$ cat src/rtl/can_tx_mailbox_arbiter.sv
// CAN transmit mailbox arbiter: picks the lowest-identifier pending mailbox, offers it
// to the bit engine over valid/ready, and applies the success / retry / abort outcome.
module can_tx_mailbox_arbiter #(
  parameter int NUM_MB     = 4,
  parameter int ID_WIDTH   = 32,
  parameter int DATA_WIDTH = 64,
  parameter int MAX_RETRY  = 15
) (
  input  logic                         clk_can,
  input  logic                         rst_n,
  input  logic [NUM_MB-1:0]            mb_req,
  input  logic [NUM_MB-1:0]            mb_abort,
  input  logic [NUM_MB*ID_WIDTH-1:0]   mb_id,
  input  logic [NUM_MB*DATA_WIDTH-1:0] mb_data,
  input  logic [NUM_MB*4-1:0]          mb_dlc,
  output logic [NUM_MB-1:0]            mb_done,
  output logic [NUM_MB-1:0]            mb_fail,
  output logic [NUM_MB-1:0]            mb_aborted,
  output logic [NUM_MB-1:0]            mb_pending,
  output logic                         tx_valid,
  input  logic                         tx_ready,
  output logic [ID_WIDTH-1:0]          tx_id,
  output logic [DATA_WIDTH-1:0]        tx_data,
  output logic [3:0]                   tx_dlc,
  input  logic                         tx_result_valid,
  input  logic [1:0]                   tx_result,
  output logic                         busy,
  output logic [$clog2(NUM_MB)-1:0]    active_mb
);

  localparam int         IDX_W        = $clog2(NUM_MB);
  localparam logic [3:0] RETRY_LIMIT  = 4'(MAX_RETRY);
  localparam logic [1:0] RES_OK       = 2'b00;
  localparam logic [1:0] RES_ARB_LOST = 2'b01;

  typedef enum logic [1:0] {IDLE, SELECT, ISSUE, WAIT_RESULT} state_t;

  state_t                  state;
  logic [NUM_MB-1:0]       pending;
  logic [3:0]              retry_cnt [NUM_MB];
  logic                    abort_latched;

  logic                    win_found;
  logic [IDX_W-1:0]        win_idx;
  logic [ID_WIDTH-1:0]     win_id;
  logic [DATA_WIDTH-1:0]   win_data;
  logic [3:0]              win_dlc;
  logic [NUM_MB-1:0]       own;
  logic [NUM_MB-1:0]       side_abort;
  logic [NUM_MB-1:0]       req_set;
  logic                    abort_hit;
  logic [3:0]              retry_next;

  // Strict less-than keeps the earlier (lower-index) mailbox on identifier ties.
  always_comb begin
    // NOTE: every signal driven here gets a default first, so no path can infer a latch.
    win_found = 1'b0;
    win_idx   = '0;
    win_id    = '0;
    win_data  = '0;
    win_dlc   = '0;
    for (int i = 0; i < NUM_MB; i++) begin
      if (pending[i] && (!win_found || mb_id[i*ID_WIDTH +: ID_WIDTH] < win_id)) begin
        win_found = 1'b1;
        win_idx   = IDX_W'(i);
        win_id    = mb_id[i*ID_WIDTH +: ID_WIDTH];
        win_data  = mb_data[i*DATA_WIDTH +: DATA_WIDTH];
        win_dlc   = mb_dlc[i*4 +: 4];
      end
    end
  end

  // Mailbox the FSM currently owns; aborts to any other pending mailbox act at once.
  always_comb begin
    own = '0;
    case (state)
      SELECT:             if (win_found) own[win_idx] = 1'b1;
      ISSUE, WAIT_RESULT: own[active_mb] = 1'b1;
      default:            ;
    endcase
  end

  assign side_abort = mb_abort & pending & ~own;
  assign req_set    = mb_req & ~pending & ~mb_abort;
  assign abort_hit  = abort_latched | mb_abort[active_mb];
  assign retry_next = retry_cnt[active_mb] + 4'd1;

  assign mb_pending = pending;
  assign busy       = (state != IDLE);

  always_ff @(posedge clk_can or negedge rst_n) begin
    if (!rst_n) begin
      state         <= IDLE;
      pending       <= '0;
      abort_latched <= 1'b0;
      tx_valid      <= 1'b0;
      tx_id         <= '0;
      tx_data       <= '0;
      tx_dlc        <= '0;
      active_mb     <= '0;
      mb_done       <= '0;
      mb_fail       <= '0;
      mb_aborted    <= '0;
      // NOTE: the retry counters decide when a mailbox fails, so they are reset like any
      // other state register instead of being treated as uninitialised storage.
      for (int i = 0; i < NUM_MB; i++) retry_cnt[i] <= '0;
    end else begin
      // NOTE: all state uses non-blocking assignment; a later per-bit write in this block
      // (e.g. pending[active_mb]) deliberately overrides the whole-vector default above it.
      mb_done    <= '0;
      mb_fail    <= '0;
      mb_aborted <= side_abort;
      pending    <= (pending | req_set) & ~side_abort;
      for (int i = 0; i < NUM_MB; i++)
        if (req_set[i]) retry_cnt[i] <= '0;

      case (state)
        IDLE: begin
          abort_latched <= 1'b0;
          if (|pending) state <= SELECT;
        end

        SELECT: begin
          if (!win_found) begin
            state <= IDLE;
          end else if (mb_abort[win_idx]) begin
            pending[win_idx]    <= 1'b0;
            mb_aborted[win_idx] <= 1'b1;
            state               <= IDLE;
          end else begin
            active_mb <= win_idx;
            tx_id     <= win_id;
            tx_data   <= win_data;
            tx_dlc    <= win_dlc;
            tx_valid  <= 1'b1;
            state     <= ISSUE;
          end
        end

        ISSUE: begin
          // Acceptance wins over a same-cycle abort; that abort is deferred to the result.
          if (tx_ready) begin
            tx_valid      <= 1'b0;
            abort_latched <= mb_abort[active_mb];
            state         <= WAIT_RESULT;
          end else if (mb_abort[active_mb]) begin
            tx_valid              <= 1'b0;
            pending[active_mb]    <= 1'b0;
            mb_aborted[active_mb] <= 1'b1;
            state                 <= IDLE;
          end
        end

        WAIT_RESULT: begin
          if (tx_result_valid) begin
            abort_latched <= 1'b0;
            state         <= IDLE;
            if (tx_result == RES_OK) begin
              mb_done[active_mb] <= 1'b1;
              pending[active_mb] <= 1'b0;
            end else if (abort_hit) begin
              mb_aborted[active_mb] <= 1'b1;
              pending[active_mb]    <= 1'b0;
            end else if (tx_result != RES_ARB_LOST) begin
              retry_cnt[active_mb] <= retry_next;
              if (retry_next == RETRY_LIMIT) begin
                mb_fail[active_mb] <= 1'b1;
                pending[active_mb] <= 1'b0;
              end
            end
          end else if (mb_abort[active_mb]) begin
            abort_latched <= 1'b1;
          end
        end

        default: state <= IDLE;
      endcase
    end
  end

endmodule

$ cat config.mk
export PLATFORM = ihp-sg13g2
export DESIGN_NAME = can_tx_mailbox_arbiter
export DESIGN_NICKNAME = d
export VERILOG_FILES = /design/src/rtl/can_tx_mailbox_arbiter.sv
export SDC_FILE = /design/constraint.sdc
export NUM_CORES = 1
export LEC_CHECK = 0
export BUFFER_PORTS_ARGS = -buffer_cell sg13g2_buf_1
export CORE_MARGIN = 30
export CORE_UTILIZATION = 35
export CTS_BUF_LIST = sg13g2_buf_8
export CTS_CLUSTER_DIAMETER = 200
export DETAILED_ROUTE_END_ITERATION = 8
export GPL_ROUTABILITY_DRIVEN = 0
export HOLD_SLACK_MARGIN = 0.02
export PLACE_DENSITY_LB_ADDON = 0.25
export SLEW_MARGIN = 20
export SYNTH_ARGS = -nofsm -noshare
export SYNTH_HDL_FRONTEND = slang
export SYNTH_SLANG_ARGS = --single-unit
$ cat constraint.sdc
create_clock -name clk_can -period 6.2 [get_ports clk_can]
set_input_delay 0.93 -clock clk_can [delete_from_list [all_inputs] [get_ports clk_can]]
set_output_delay 0.93 -clock clk_can [all_outputs]
set_load 0.005 [all_outputs]
Word level (Yosys, flattened, before mapping)
Cells that the tools add are included.
Cells by class
  $add $sub $neg: 1
  $lt $le $gt $ge: 9
  equality and inequality tests: 12
  muxes and demuxes: 87
  bitwise logic cells: 19
  reductions and logical operators: 23
Operators with widths (count)
  2-to-1 mux 64 bit: 4
  2-to-1 mux 4 bit: 37
  2-to-1 mux 32 bit: 4
  less-than comparator 32 bit: 3
  2-to-1 mux 16 bit: 5
  AND 4 bit: 7
  NOT 4 bit: 6
  one-hot mux 4 bit (3 select lines): 2
  bitwise mux 16 bit: 1
  2-to-1 mux 1 bit: 16
  2-to-1 mux 2 bit: 8
  OR 4 bit: 3
  inequality test 2 bit (second input constant): 5
  AND reduction 3 bit: 3
  binary-select mux 4 bit (select 2 bit): 1
  demux 4 bit (select 2 bit): 1
  one-hot mux 2 bit (4 select lines): 1
  one-hot mux 4 bit (2 select lines): 1
  logical AND 1 bit: 6
  less-than comparator 2 x 3 -> 1 bit (second input constant): 2
  inequality test 3 bit (second input constant): 2
  adder 4 x 1 -> 4 bit (second input constant): 1
  binary-select mux 1 bit (select 2 bit): 2
  demux 1 bit (select 2 bit): 2
  other kinds (20): 28
Word-level totals
  bits in registers: 138
  input port bits: 414

Longest topological paths before layout
Gate-level depths: netlist of the first run.
  depth in word-level cells: 30
  mapped depth: 37
  depth with buffers taken out: 22

Worst setup path after synthesis of the first run
Ideal clock, no wire load.
  path type: input-to-reg
  start: input port mb_id[61]
  end: register tx_data[15]
  library setup time: 0.122 ns
  data arrival time: 4.652 ns
  data required time: 6.078 ns
  setup slack: 1.426 ns
  stages: 34
  buffers on the path: 12
  path through: buf_8 -> or2_1 -> a221oi_1 -> nand4_1 -> nand3b_1 -> nor3_2 -> a221oi_1 -> buf_4 -> nor2_2 -> buf_8 -> buf_16 -> a22oi_1 -> buf_4 -> a22oi_1 -> nand4_1 -> a221oi_1 -> o21ai_1 -> a221oi_1 -> buf_8 -> buf_16 -> mux2_1 -> xor2_1 -> nor4_1 -> nand4_1 -> or4_1 -> a21o_1 -> buf_4 -> nand2b_2 -> buf_8 -> a21o_1 -> buf_8 -> buf_16 -> buf_16 -> mux2_1
Between the ends
  cells in the longest elaborated chain, start to end: 16
Ends and longest elaborated chain
  from (decl): RTL line 13  | input logic [NUM_MB*ID_WIDTH-1:0] mb_id,
  less-than comparator 32 bit: RTL line 63  | if (pending[i] && (!win_found || mb_id[i*ID_WIDTH +: ID_WIDTH] < win_id)) begin
  logical OR 1 bit: RTL line 63
  logical AND 1 bit: RTL line 63
  2-to-1 mux 32 bit or 2-to-1 mux 1 bit (tied branches): RTL line 63
  less-than comparator 32 bit or logical NOT 1 bit (tied branches): RTL line 63
  logical OR 1 bit: RTL line 63
  logical AND 1 bit: RTL line 63
  2-to-1 mux 32 bit or 2-to-1 mux 1 bit (tied branches): RTL line 63
  less-than comparator 32 bit or logical NOT 1 bit (tied branches): RTL line 63
  logical OR 1 bit: RTL line 63
  logical AND 1 bit: RTL line 63
  2-to-1 mux 2 bit: RTL line 63
  binary-select mux 1 bit (select 2 bit): RTL line 126  | end else if (mb_abort[win_idx]) begin
  2-to-1 mux 1 bit (not written as such): RTL line 126
  NOT 1 bit (no line)
  AND reduction 3 bit (no line)
  to (signal assigned): RTL line 133  | tx_data <= win_data;
  to (decl): RTL line 23  | output logic [DATA_WIDTH-1:0] tx_data,
Parallel ways exist; a longest one is shown, timed or not. The select of a mux whose other input is x is not followed.
A chain may end at the register's enable or synchronous reset.

Worst setup path in the final report of the first run
  start: input port mb_id[61]
  end: register tx_data[2]
Same word-level chain as after synthesis.

==> out/results.tsv, run 1 <==
stage	metric	value	unit
logic_synthesis	seq_area_frac_synth	0.306	
logic_synthesis	ys_seq_elements	138	
clocking	cts-root-buf	buf_8	
sta	finClkSkew	0.0104	ns
clocking	insertion_delay	0.31	ns
min_path	hold_class	reg2reg	
setup_path	crit_buf_inv	10	
final_layout	fillers	4017	
route	wl	75.6	mm
floorplanning	core	0.0626	mm2
final_layout	num-nets-final	2464	
floorplanning	die_area	0.0970	mm2
sta	post-route-period-util	0.924	
setup_path	worstSetupPathType	in2reg	
logic_synthesis	synth_area	0.0221	mm2
clocking	post-cts-setup-buffers	0	
global_route	grt_pass1_vias	13300	
route	metal3WireLength	38.2	mm
sta	timing.setup.tns	0	ns
sta	setup_violations	0	
logic_synthesis	ys_types	40	
global_route	antenna_found_initial	0	
route	drt-metal2-wl	34.6	mm
power	p_per_area	201	mW/mm2
outcome	status	complete, but fails checks	
place	portBuffers	533	
floorplanning	taps	0	
logic_synthesis	netlist_instances	1497	
logic_synthesis	yosysMostFrequentCell	mux2_1	
clocking	htreeDepth	5	
global_route	grt_max_degree	17	
logic_synthesis	synth_common_cells	mux2_1, o21ai_1, dfrbpq_1, a22oi_1, nand2_1	
clocking	cts_sinks	138	
global_route	grt_pass1_wl	106	mm
floorplanning	rows	66	
clocking	hold_buffers	0	
sta	period_needed	5.73	ns
global_route	grt_usage	0.0982	
route	wl_per_cell	36.7	um
place	dp_hpwl	66.3	mm
sta	rsz0062_at_grt	false	
logic_synthesis	ys_warn_count	1	
logic_synthesis	yosys.area.top_type	dfrbpq_1	
place	place_ws	0.0116	ns
clocking	clk_pin_slew_worst_paths	0.03	ns
sta	worstMarginPinSlew	0.344	ns
route	num_vias	13000	
setup_path	crit_path_top_delay_cell	or4_1	
floorplanning	pin_count	534	
route	dr.pass1.iters	5	
logic_synthesis	yosysTopAreaCellShare	0.306	
logic_synthesis	syn_avg_cell_area	14.8	um2
setup_path	cp-end-kind	flop	
sta	layout_setup_ws	0.472	ns
logic_synthesis	synth-main-ff-cell	dfrbpq_1	
power	ir_drop	3.14	mV
power	finalPower	5260	uW
clocking	clockBufferDepth	3	
power	p_leak	2.39	uW
sta	holdWs	0.290	ns
setup_path	crit_top_cell	buf_1	
final_layout	diodes	0	
outcome	violations	max-fanout violations	
clocking	cts_tree	built	
setup_path	cp_top_family	buffers and inverters	
logic_synthesis	synth_nets	1911	
sta	max_freq	175	MHz
sta	relSlewSlack	0.863	
job	drv_cap	0	
setup_path	critPathMaxFanout	8	
sta	slew_viol_final	0	
route	drtAntennaViolNets	0	
route	route.metal4.wl	2.73	mm
final_layout	drive_gt1_frac	0.0423	
final_layout	area_delta_synth_final	18.4	%
setup_path	cp_data_required_time	6.39	ns
clocking	cts_buffers	49	
route	vias_per_cell	6.32	
setup_path	start_kind	primary input	
setup_path	crit_arrival	5.91	ns
global_route	overflow	0	
floorplanning	initial_core_util	0.353	
logic_synthesis	synthTopCellsByArea	dfrbpq_1, mux2_1, o21ai_1, a22oi_1, nand2_1	
floorplanning	die_y	311	um
route	first_iter_violations	876	
route	drc	0	
floorplanning	die_x	311	um
sta	drv_fanout	1	
sta	hold_viol	0	
setup_path	slowest_delay	0.28	ns
-- per-layer routing --
metal,share of wire,up-vias,GRT usage
Metal2,0.46,6163,0.216
Metal1,-,6476,-
Metal3,0.51,362,0.177
Metal5,0.00056,-,0
Metal4,0.036,7,0.00305
-- worst paths after layout --
kind / start / slack, ns / cells after the start / endpoint
min in group asynchronous: rst_n / 0.90 / 1 / mb_aborted[1]
max: mb_id[61] / 0.47 / 32 / tx_data[2]
max reg2reg: mb_pending[0] / 0.66 / 33 / tx_data[2]
min reg2reg: retry_cnt[0] / 0.29 / 2 / retry_cnt[0]
max in group asynchronous: rst_n / 4.04 / 6 / tx_data[56]
min: retry_cnt[0] / 0.29 / 2 / retry_cnt[0]
-- cells in the final DEF, fill, tap and decap left out, types with 15 or more instances in the layout --
| cell | netlist | layout |
|---|---|---|
| buf_2 | 20 | 15 |
| inv_1 | 93 | 103 |
| and2_1 | 23 | 23 |
| nor3_1 | 18 | 18 |
| a221oi_1 | 28 | 28 |
| mux2_1 | 232 | 232 |
| nor2_1 | 70 | 70 |
| o21ai_1 | 163 | 163 |
| nand2b_1 | 35 | 35 |
| dfrbpq_1 | 138 | 138 |
| nor2b_1 | 33 | 33 |
| a22oi_1 | 130 | 130 |
| a21oi_1 | 41 | 41 |
| nand2_1 | 129 | 129 |
| xnor2_1 | 32 | 32 |
| a21o_1 | 21 | 20 |
| buf_8 | 18 | 51 |
| buf_1 | 118 | 666 |
| nand3_1 | 42 | 42 |
-- state kept, by name, summed over array words and instances, names as in the netlist --
register       cells
abort_latched      1
active_mb          2
mb_aborted         4
mb_done            4
mb_fail            4
mb_pending         4
retry_cnt         16
state              2
tx_data           64
tx_dlc             4
tx_id             32
tx_valid           1
-- per-stage QoR --
| step | cell area, um2 | utilization | instances |
|---|---|---|---|
| floorplan | 22100 | - | 1497 |
| global placement | 25000 | 0.399 | 1999 |
| detailed placement | 25000 | 0.399 | 1999 |
| CTS | 26200 | 0.418 | 2058 |
| global route | 26200 | 0.418 | 2058 |
| finish | 26200 | 0.418 | 2058 |
-- kinds of logic after synthesis --
logic type / share of synthesized area
AOI/OAI and AO/OA: 0.178
xor gates and xnor gates: 0.0262
buffers and inverters: 0.121
DFF: 0.306
muxes: 0.204
and+or+nand+nor: 0.164
-- worst reg2reg max path: cells and delay by family, from the launching register on --
| kind | cells | stage delay (ns) |
|---|---|---|
| flops | 1 | 0.29 |
| simple gates | 9 | 1.28 |
| buf+inv | 12 | 1.83 |
| mux | 3 | 0.53 |
| compound gates | 9 | 1.47 |
-- power by group --
| group | switching [uW] | internal (uW) |
|---|---|---|
| Sequential | 120 | 1640 |
| Combinational | 1360 | 1260 |
| Clock | 297 | 582 |
| Total | 1780 | 3480 |
-- what timing repair did --
item,4_1_cts,5_1_grt
setup endpoints to repair,0,31
gates resized for setup,0,7
endpoints found under the hold margin,0,0
-- area by class of cell --
cell class | instances | area, um2 | area share
inverters | 94 | 517 | 0.0197
clock buffers | 49 | 1160 | 0.0441
flip-flops and latches | 138 | 6760 | 0.258
clock inverters | 10 | 54.4 | 0.00208
repair buffers | 683 | 5020 | 0.191
multi-input cells | 1084 | 12700 | 0.485
(Power assumes the default switching activity.)
==> inputs of run 2 (changes only) <==
--- a/config.mk
+++ b/config.mk
@@ -14,6 +14,7 @@
 export GPL_ROUTABILITY_DRIVEN = 0
 export HOLD_SLACK_MARGIN = 0.02
 export PLACE_DENSITY_LB_ADDON = 0.25
+export REMOVE_ABC_BUFFERS = 1
 export SLEW_MARGIN = 20
 export SYNTH_ARGS = -nofsm -noshare
 export SYNTH_HDL_FRONTEND = slang
==> constraint.sdc (replaced) <==
create_clock -name clk_can -period 6.9 [get_ports clk_can]
set_input_delay 1.035 -clock clk_can [delete_from_list [all_inputs] [get_ports clk_can]]
set_output_delay 1.035 -clock clk_can [all_outputs]
set_load 0.005 [all_outputs]
==> out/results.tsv, run 2 (same netlist as run 1, synthesis figures left out) <==
stage	metric	value	unit	change
route	wl	72.7	mm	was 75.6 mm
setup_path	worstSetupPathType	in2reg		unchanged
place	dp_hpwl	63.8	mm	was 66.3 mm
clocking	insertion_delay	0.31	ns	about the same
global_route	antenna_found_initial	0		unchanged
final_layout	final_common_cell	buf_1		unchanged
final_layout	instances_no_fill	2050		was 2058
place	portBuffers	533		unchanged
route	route.metal4.wl	1.98	mm	was 2.73 mm
final_layout	largest_reg_flops	64		unchanged
min_path	hold_class	reg2reg		unchanged
sta	finClkSkew	0.00937	ns	was 0.0104 ns
global_route	grt_usage	0.0946		was 0.0982
place	placed_cells	1991		was 1999
route	metal3WireLength	35.8	mm	was 38.2 mm
floorplanning	pin_count	534		unchanged
clocking	hold_buffers	0		unchanged
final_layout	max_flop_register	tx_data		unchanged
outcome	violations	max-fanout violations		unchanged
global_route	overflow	0		unchanged
clocking	htreeDepth	5		unchanged
floorplanning	taps	0		unchanged
final_layout	final_cell_mix	buf_1, mux2_1, o21ai_1		unchanged
setup_path	critPathMaxFanout	8		unchanged
route	wl_per_cell	35.5	um	was 36.7 um
sta	drv_fanout	1		unchanged
floorplanning	core	0.0626	mm2	unchanged
global_route	grt_pass1_wl	103	mm	was 106 mm
sta	relSlewSlack	0.829		was 0.863
final_layout	area_delta_synth_final	17.9	%	was 18.4%
route	drt-metal2-wl	34.9	mm	was 34.6 mm
setup_path	crit_top_cell	buf_1		unchanged
clocking	clockBufferDepth	3		unchanged
setup_path	crit_arrival	6.48	ns	was 5.91 ns
power	ir_drop	2.63	mV	was 3.14 mV
clocking	cts_tree	built		unchanged
route	drtAntennaViolNets	0		unchanged
global_route	grt_util_metal2	0.214		was 0.216
setup_path	slowest_delay	0.37	ns	was 0.28 ns
global_route	busiest_layer	Metal2		unchanged
clocking	cts-root-buf	buf_8		unchanged
final_layout	fillers	3983		was 4017
setup_path	crit_path_top_delay_cell	a221oi_1		was or4_1
sta	slew_viol_final	0		unchanged
clocking	cts_sinks	138		unchanged
route	vias_per_cell	6.23		was 6.32
job	drv_cap	0		unchanged
clocking	cts_resized	0		unchanged
floorplanning	initial_core_util	0.353		unchanged
clocking	cts_buffers	49		unchanged
final_layout	drive_gt1_frac	0.0366		was 0.0423
global_route	grt_pass1_vias	13000		was 13300
route	drc	0		unchanged
sta	worstMarginPinSlew	0.429	ns	was 0.344 ns
power	finalPower	4680	uW	was 5260 uW
sta	rsz0062_at_grt	false		unchanged
setup_path	cp-end-kind	flop		unchanged
clocking	post-cts-setup-buffers	0		unchanged
floorplanning	die_area	0.0970	mm2	unchanged
route	first_iter_violations	820		was 876
global_route	grt_max_degree	17		unchanged
route	num_vias	12800		was 13000
power	p_per_area	180	mW/mm2	was 201 mW/mm2
outcome	status	complete, but fails checks		unchanged
final_layout	num-nets-final	2456		was 2464
sta	max_freq	159	MHz	
floorplanning	rows	66		unchanged
sta	setup_violations	0		unchanged
sta	hold_viol	0		unchanged
floorplanning	die_x	311	um	unchanged
global_route	use_metal3	0.166		was 0.177
power	p_leak	2.40	uW	was 2.39 uW
sta	post-route-period-util	0.913		
final_layout	largest_registers	tx_data x64, tx_id x32, retry_cnt x16		unchanged
sta	period_needed	6.30	ns	
clocking	clk_pin_slew_worst_paths	0.02	ns	was 0.03 ns
setup_path	cp_data_required_time	7.09	ns	was 6.39 ns
setup_path	start_kind	primary input		unchanged
route	dr.pass1.iters	5		unchanged
final_layout	diodes	0		unchanged
global_route	grt_use_metal4	0.00266		was 0.00305
floorplanning	die_y	311	um	unchanged
## run 2: final timing paths
path / slack (ns) / end / startpoint / depth (start not counted)
setup / recovery: 0.60 / tx_data[10] / mb_id[60] / 30
hold / removal: 0.29 / retry_cnt[7] / retry_cnt[7] / 2
setup reg to reg: 0.87 / tx_data[10] / mb_pending[0] / 31
hold reg to reg: 0.29 / retry_cnt[7] / retry_cnt[7] / 2
max in group asynchronous: 4.68 / tx_id[26] / rst_n / 6
min in group asynchronous: 1.07 / tx_data[51] / rst_n / 1
## run 2: cell type report
type | count | area (um2) | share of cell area
inverters | 94 | 517 | 0.0198
clock buffers | 49 | 1160 | 0.0443
multi-input cells | 1084 | 12700 | 0.486
flip-flops and latches | 138 | 6760 | 0.259
clock inverters | 10 | 54.4 | 0.00209
repair buffers | 675 | 4920 | 0.188
## run 2: metrics by stage
step / hold WS [ns] / util / instance area (um2) / TNS [ns] / setup slack [ns]
6_report: 0.289 / 0.417 / 26100 / 0 / 0.602
5_1_grt: 0.305 / 0.417 / 26100 / 0 / 0.119
4_1_cts: 0.290 / 0.417 / 26100 / 0 / 0.568
3_5_place_dp: 0.281 / 0.397 / 24900 / 0 / 0.259
3_3_place_gp: 0.277 / 0.397 / 24900 / 0 / 0.337
2_1_floorplan: 0.266 / - / 20000 / -846.80 / -8.00
## run 2: critical path, delay by kind of cell
kind            cells  cell delay, ns
xor+xnor            1            0.11
buf+inv             8            1.70
simple gates        6            0.83
compound gates     13            2.32
mux                 2            0.47
## run 2: layer usage
metal | vias to the layer above | part of all wire
Metal5 | - | 0.0013
Metal4 | 4 | 0.027
Metal3 | 296 | 0.49
Metal2 | 5996 | 0.48
Metal1 | 6468 | -
## run 2: where the power goes
part / switching, uW / total (uW) / internal (uW)
clock: 265 / 790 / 523
combinational: 1200 / 2310 / 1110
sequential: 108 / 1580 / 1480
==> inputs of run 3 (changes only) <==
--- a/config.mk
+++ b/config.mk
@@ -6,9 +6,9 @@
 export NUM_CORES = 1
 export LEC_CHECK = 0
 export BUFFER_PORTS_ARGS = -buffer_cell sg13g2_buf_1
-export CORE_MARGIN = 30
+export CORE_MARGIN = 20
 export CORE_UTILIZATION = 35
-export CTS_BUF_LIST = sg13g2_buf_8
+export CTS_BUF_LIST = sg13g2_buf_4 sg13g2_buf_8
 export CTS_CLUSTER_DIAMETER = 200
 export DETAILED_ROUTE_END_ITERATION = 8
 export GPL_ROUTABILITY_DRIVEN = 0
==> out/results.tsv, run 3 (same netlist as run 1, synthesis figures left out) <==
stage	metric	value	unit	change
global_route	grt_pass1_wl	96.7	mm	was 103 mm
global_route	antenna_found_initial	0		unchanged
route	wl	66.9	mm	was 72.7 mm
place	dp_hpwl	58.1	mm	was 63.8 mm
sta	relSlewSlack	0.845		was 0.829
sta	max_freq	157	MHz	was 159 MHz
sta	finClkSkew	0.0111	ns	was 0.00937 ns
final_layout	largest_registers	tx_data x64, tx_id x32, retry_cnt x16		unchanged
floorplanning	taps	0		unchanged
sta	layout_setup_ws	0.550	ns	was 0.602 ns
final_layout	multiInputGateArea	0.0127	mm2	unchanged
setup_path	cp-end-kind	flop		unchanged
floorplanning	rows	65		was 66
setup_path	crit_path_top_delay_cell	a221oi_1		unchanged
power	p_leak	2.34	uW	was 2.40 uW
route	num_vias	12600		was 12800
setup_path	crit_top_cell	buf_1		unchanged
power	clkPwrFrac	0.171		was 0.169
sta	worstMarginPinSlew	0.389	ns	was 0.429 ns
route	route.metal4.wl	2.61	mm	was 1.98 mm
clocking	clk_pin_slew_worst_paths	0.02	ns	about the same
clocking	post-cts-setup-buffers	0		unchanged
route	drt-metal2-wl	32.3	mm	was 34.9 mm
final_layout	largest_reg_flops	64		unchanged
final_layout	final_cell_mix	buf_1, mux2_1, o21ai_1		unchanged
final_layout	max_flop_register	tx_data		unchanged
clocking	htreeDepth	5		unchanged
route	wl_per_cell	32.6	um	was 35.5 um
power	pwr-share-seq	0.340		was 0.338
power	intPower	3110	uW	about the same
power	p_per_area	179	mW/mm2	was 180 mW/mm2
min_path	hold_class	reg2reg		unchanged
power	p_sw_frac	0.333		was 0.336
clocking	cts-root-buf	buf_8		unchanged
sta	hold_viol	0		unchanged
setup_path	crit_arrival	6.53	ns	was 6.48 ns
final_layout	seqCellArea	0.00676	mm2	unchanged
floorplanning	die_y	291	um	was 311 um
clocking	hold_buffers	0		unchanged
sta	period_needed	6.35	ns	was 6.30 ns
setup_path	cp_data_required_time	7.08	ns	was 7.09 ns
final_layout	drive_gt1_frac	0.0366		unchanged
global_route	grt_max_degree	17		unchanged
global_route	grt_usage	0.0997		was 0.0946
setup_path	start_kind	primary input		unchanged
final_layout	fillers	3954		was 3983
power	ir_drop	3.06	mV	was 2.63 mV
sta	post-route-period-util	0.920		was 0.913
clocking	cts_tree	built		unchanged
clocking	cts_buffers	49		unchanged
setup_path	worstSetupPathType	in2reg		unchanged
clocking	cts_sinks	138		unchanged
place	portBuffers	533		unchanged
final_layout	area_delta_synth_final	17.9	%	about the same
sta	drv_fanout	1		unchanged
setup_path	slowest_delay	0.36	ns	was 0.37 ns
outcome	status	complete, but fails checks		unchanged
route	vias_per_cell	6.16		was 6.23
place	place_ws	0.233	ns	was 0.259 ns
route	dr.pass1.iters	5		unchanged
sta	slew_viol_final	0		unchanged
route	drc	0		unchanged
sta	setup_violations	0		unchanged
route	metal3WireLength	31.9	mm	was 35.8 mm
floorplanning	initial_core_util	0.359		was 0.353
sta	rsz0062_at_grt	false		unchanged
final_layout	final_common_cell	buf_1		unchanged
final_layout	num-nets-final	2456		unchanged
job	drv_cap	0		unchanged
global_route	overflow	0		unchanged
clocking	clockBufferDepth	3		unchanged
setup_path	critPathMaxFanout	8		unchanged
power	combinationalPowerShare	0.490		was 0.493
floorplanning	die_area	0.0850	mm2	was 0.0970 mm2
clocking	cts_resized	0		unchanged
floorplanning	pin_count	534		unchanged
floorplanning	die_x	291	um	was 311 um
global_route	grt_pass1_vias	12900		was 13000
outcome	violations	max-fanout violations		unchanged
floorplanning	core	0.0617	mm2	was 0.0626 mm2
power	p_switching	1550	uW	was 1570 uW
clocking	insertion_delay	0.31	ns	about the same
route	drtAntennaViolNets	0		unchanged
sta	holdWs	0.293	ns	was 0.289 ns
route	first_iter_violations	689		was 820
final_layout	diodes	0		unchanged
-- run 3: cell types whose count changed in the layout (fill, tap and decap cells not counted) --
| cell | change |
|---|---|
| buf_2 | +1 |
| buf_4 | -1 |
-- run 3: power by group through the flow --
stage               Combinational [uW]  Clock (uW)  Sequential, uW
CTS                               2290         804            1590
global placement                  2260           0            1590
floorplan                         2010           0            1580
detailed placement                2280           0            1600
global route                      2510         845            1610
finish                            2280         796            1580
-- run 3: worst paths after layout --
kind | from | to | slack [ns] | cells past startpoint
max | mb_id[61] | tx_data[55] | 0.55 | 32
min | retry_cnt[4] | retry_cnt[4] | 0.29 | 2
max reg2reg | mb_pending[0] | tx_data[55] | 0.84 | 33
min reg2reg | retry_cnt[4] | retry_cnt[4] | 0.29 | 2
max in group asynchronous | rst_n | tx_id[0] | 4.74 | 6
min in group asynchronous | rst_n | tx_data[13] | 1.03 | 1
-- run 3: area by class of cell --
class                           count  area share
Multi-Input combinational cell   1084       0.486
Sequential cell                   138       0.259
Timing Repair Buffer              675       0.188
Clock buffer                       49      0.0443
Inverter                           94      0.0198
Clock inverter                     10     0.00209
-- run 3: metal layers --
| layer | GRT usage | vias up | share of wire |
|---|---|---|---|
| Metal1 | - | 6462 | - |
| Metal2 | 0.233 | 5862 | 0.48 |
| Metal3 | 0.167 | 300 | 0.48 |
| Metal4 | 0.00535 | 5 | 0.039 |
| Metal5 | 0 | - | 0.00054 |
-- run 3: metrics by stage --
step	setup TNS, ns	power, uW	instance area [um2]	util	cells
after floorplan	-846.80	3590	20000	-	1316
after global placement	0	3850	24900	0.403	1991
after detailed placement	0	3880	24900	0.403	1991
after CTS	0	4680	26100	0.423	2050
after global routing	0	4960	26100	0.423	2050
final	0	4660	26100	0.423	2050
-- run 3: critical path: cells and delay by family --
| kind | cells | cell delay (ns) |
|---|---|---|
| and+or+nand+nor | 9 | 1.39 |
| xor gates and xnor gates | 1 | 0.13 |
| AOI/OAI and AO/OA | 10 | 1.71 |
| muxes | 2 | 0.42 |
| buffers and inverters | 10 | 1.84 |
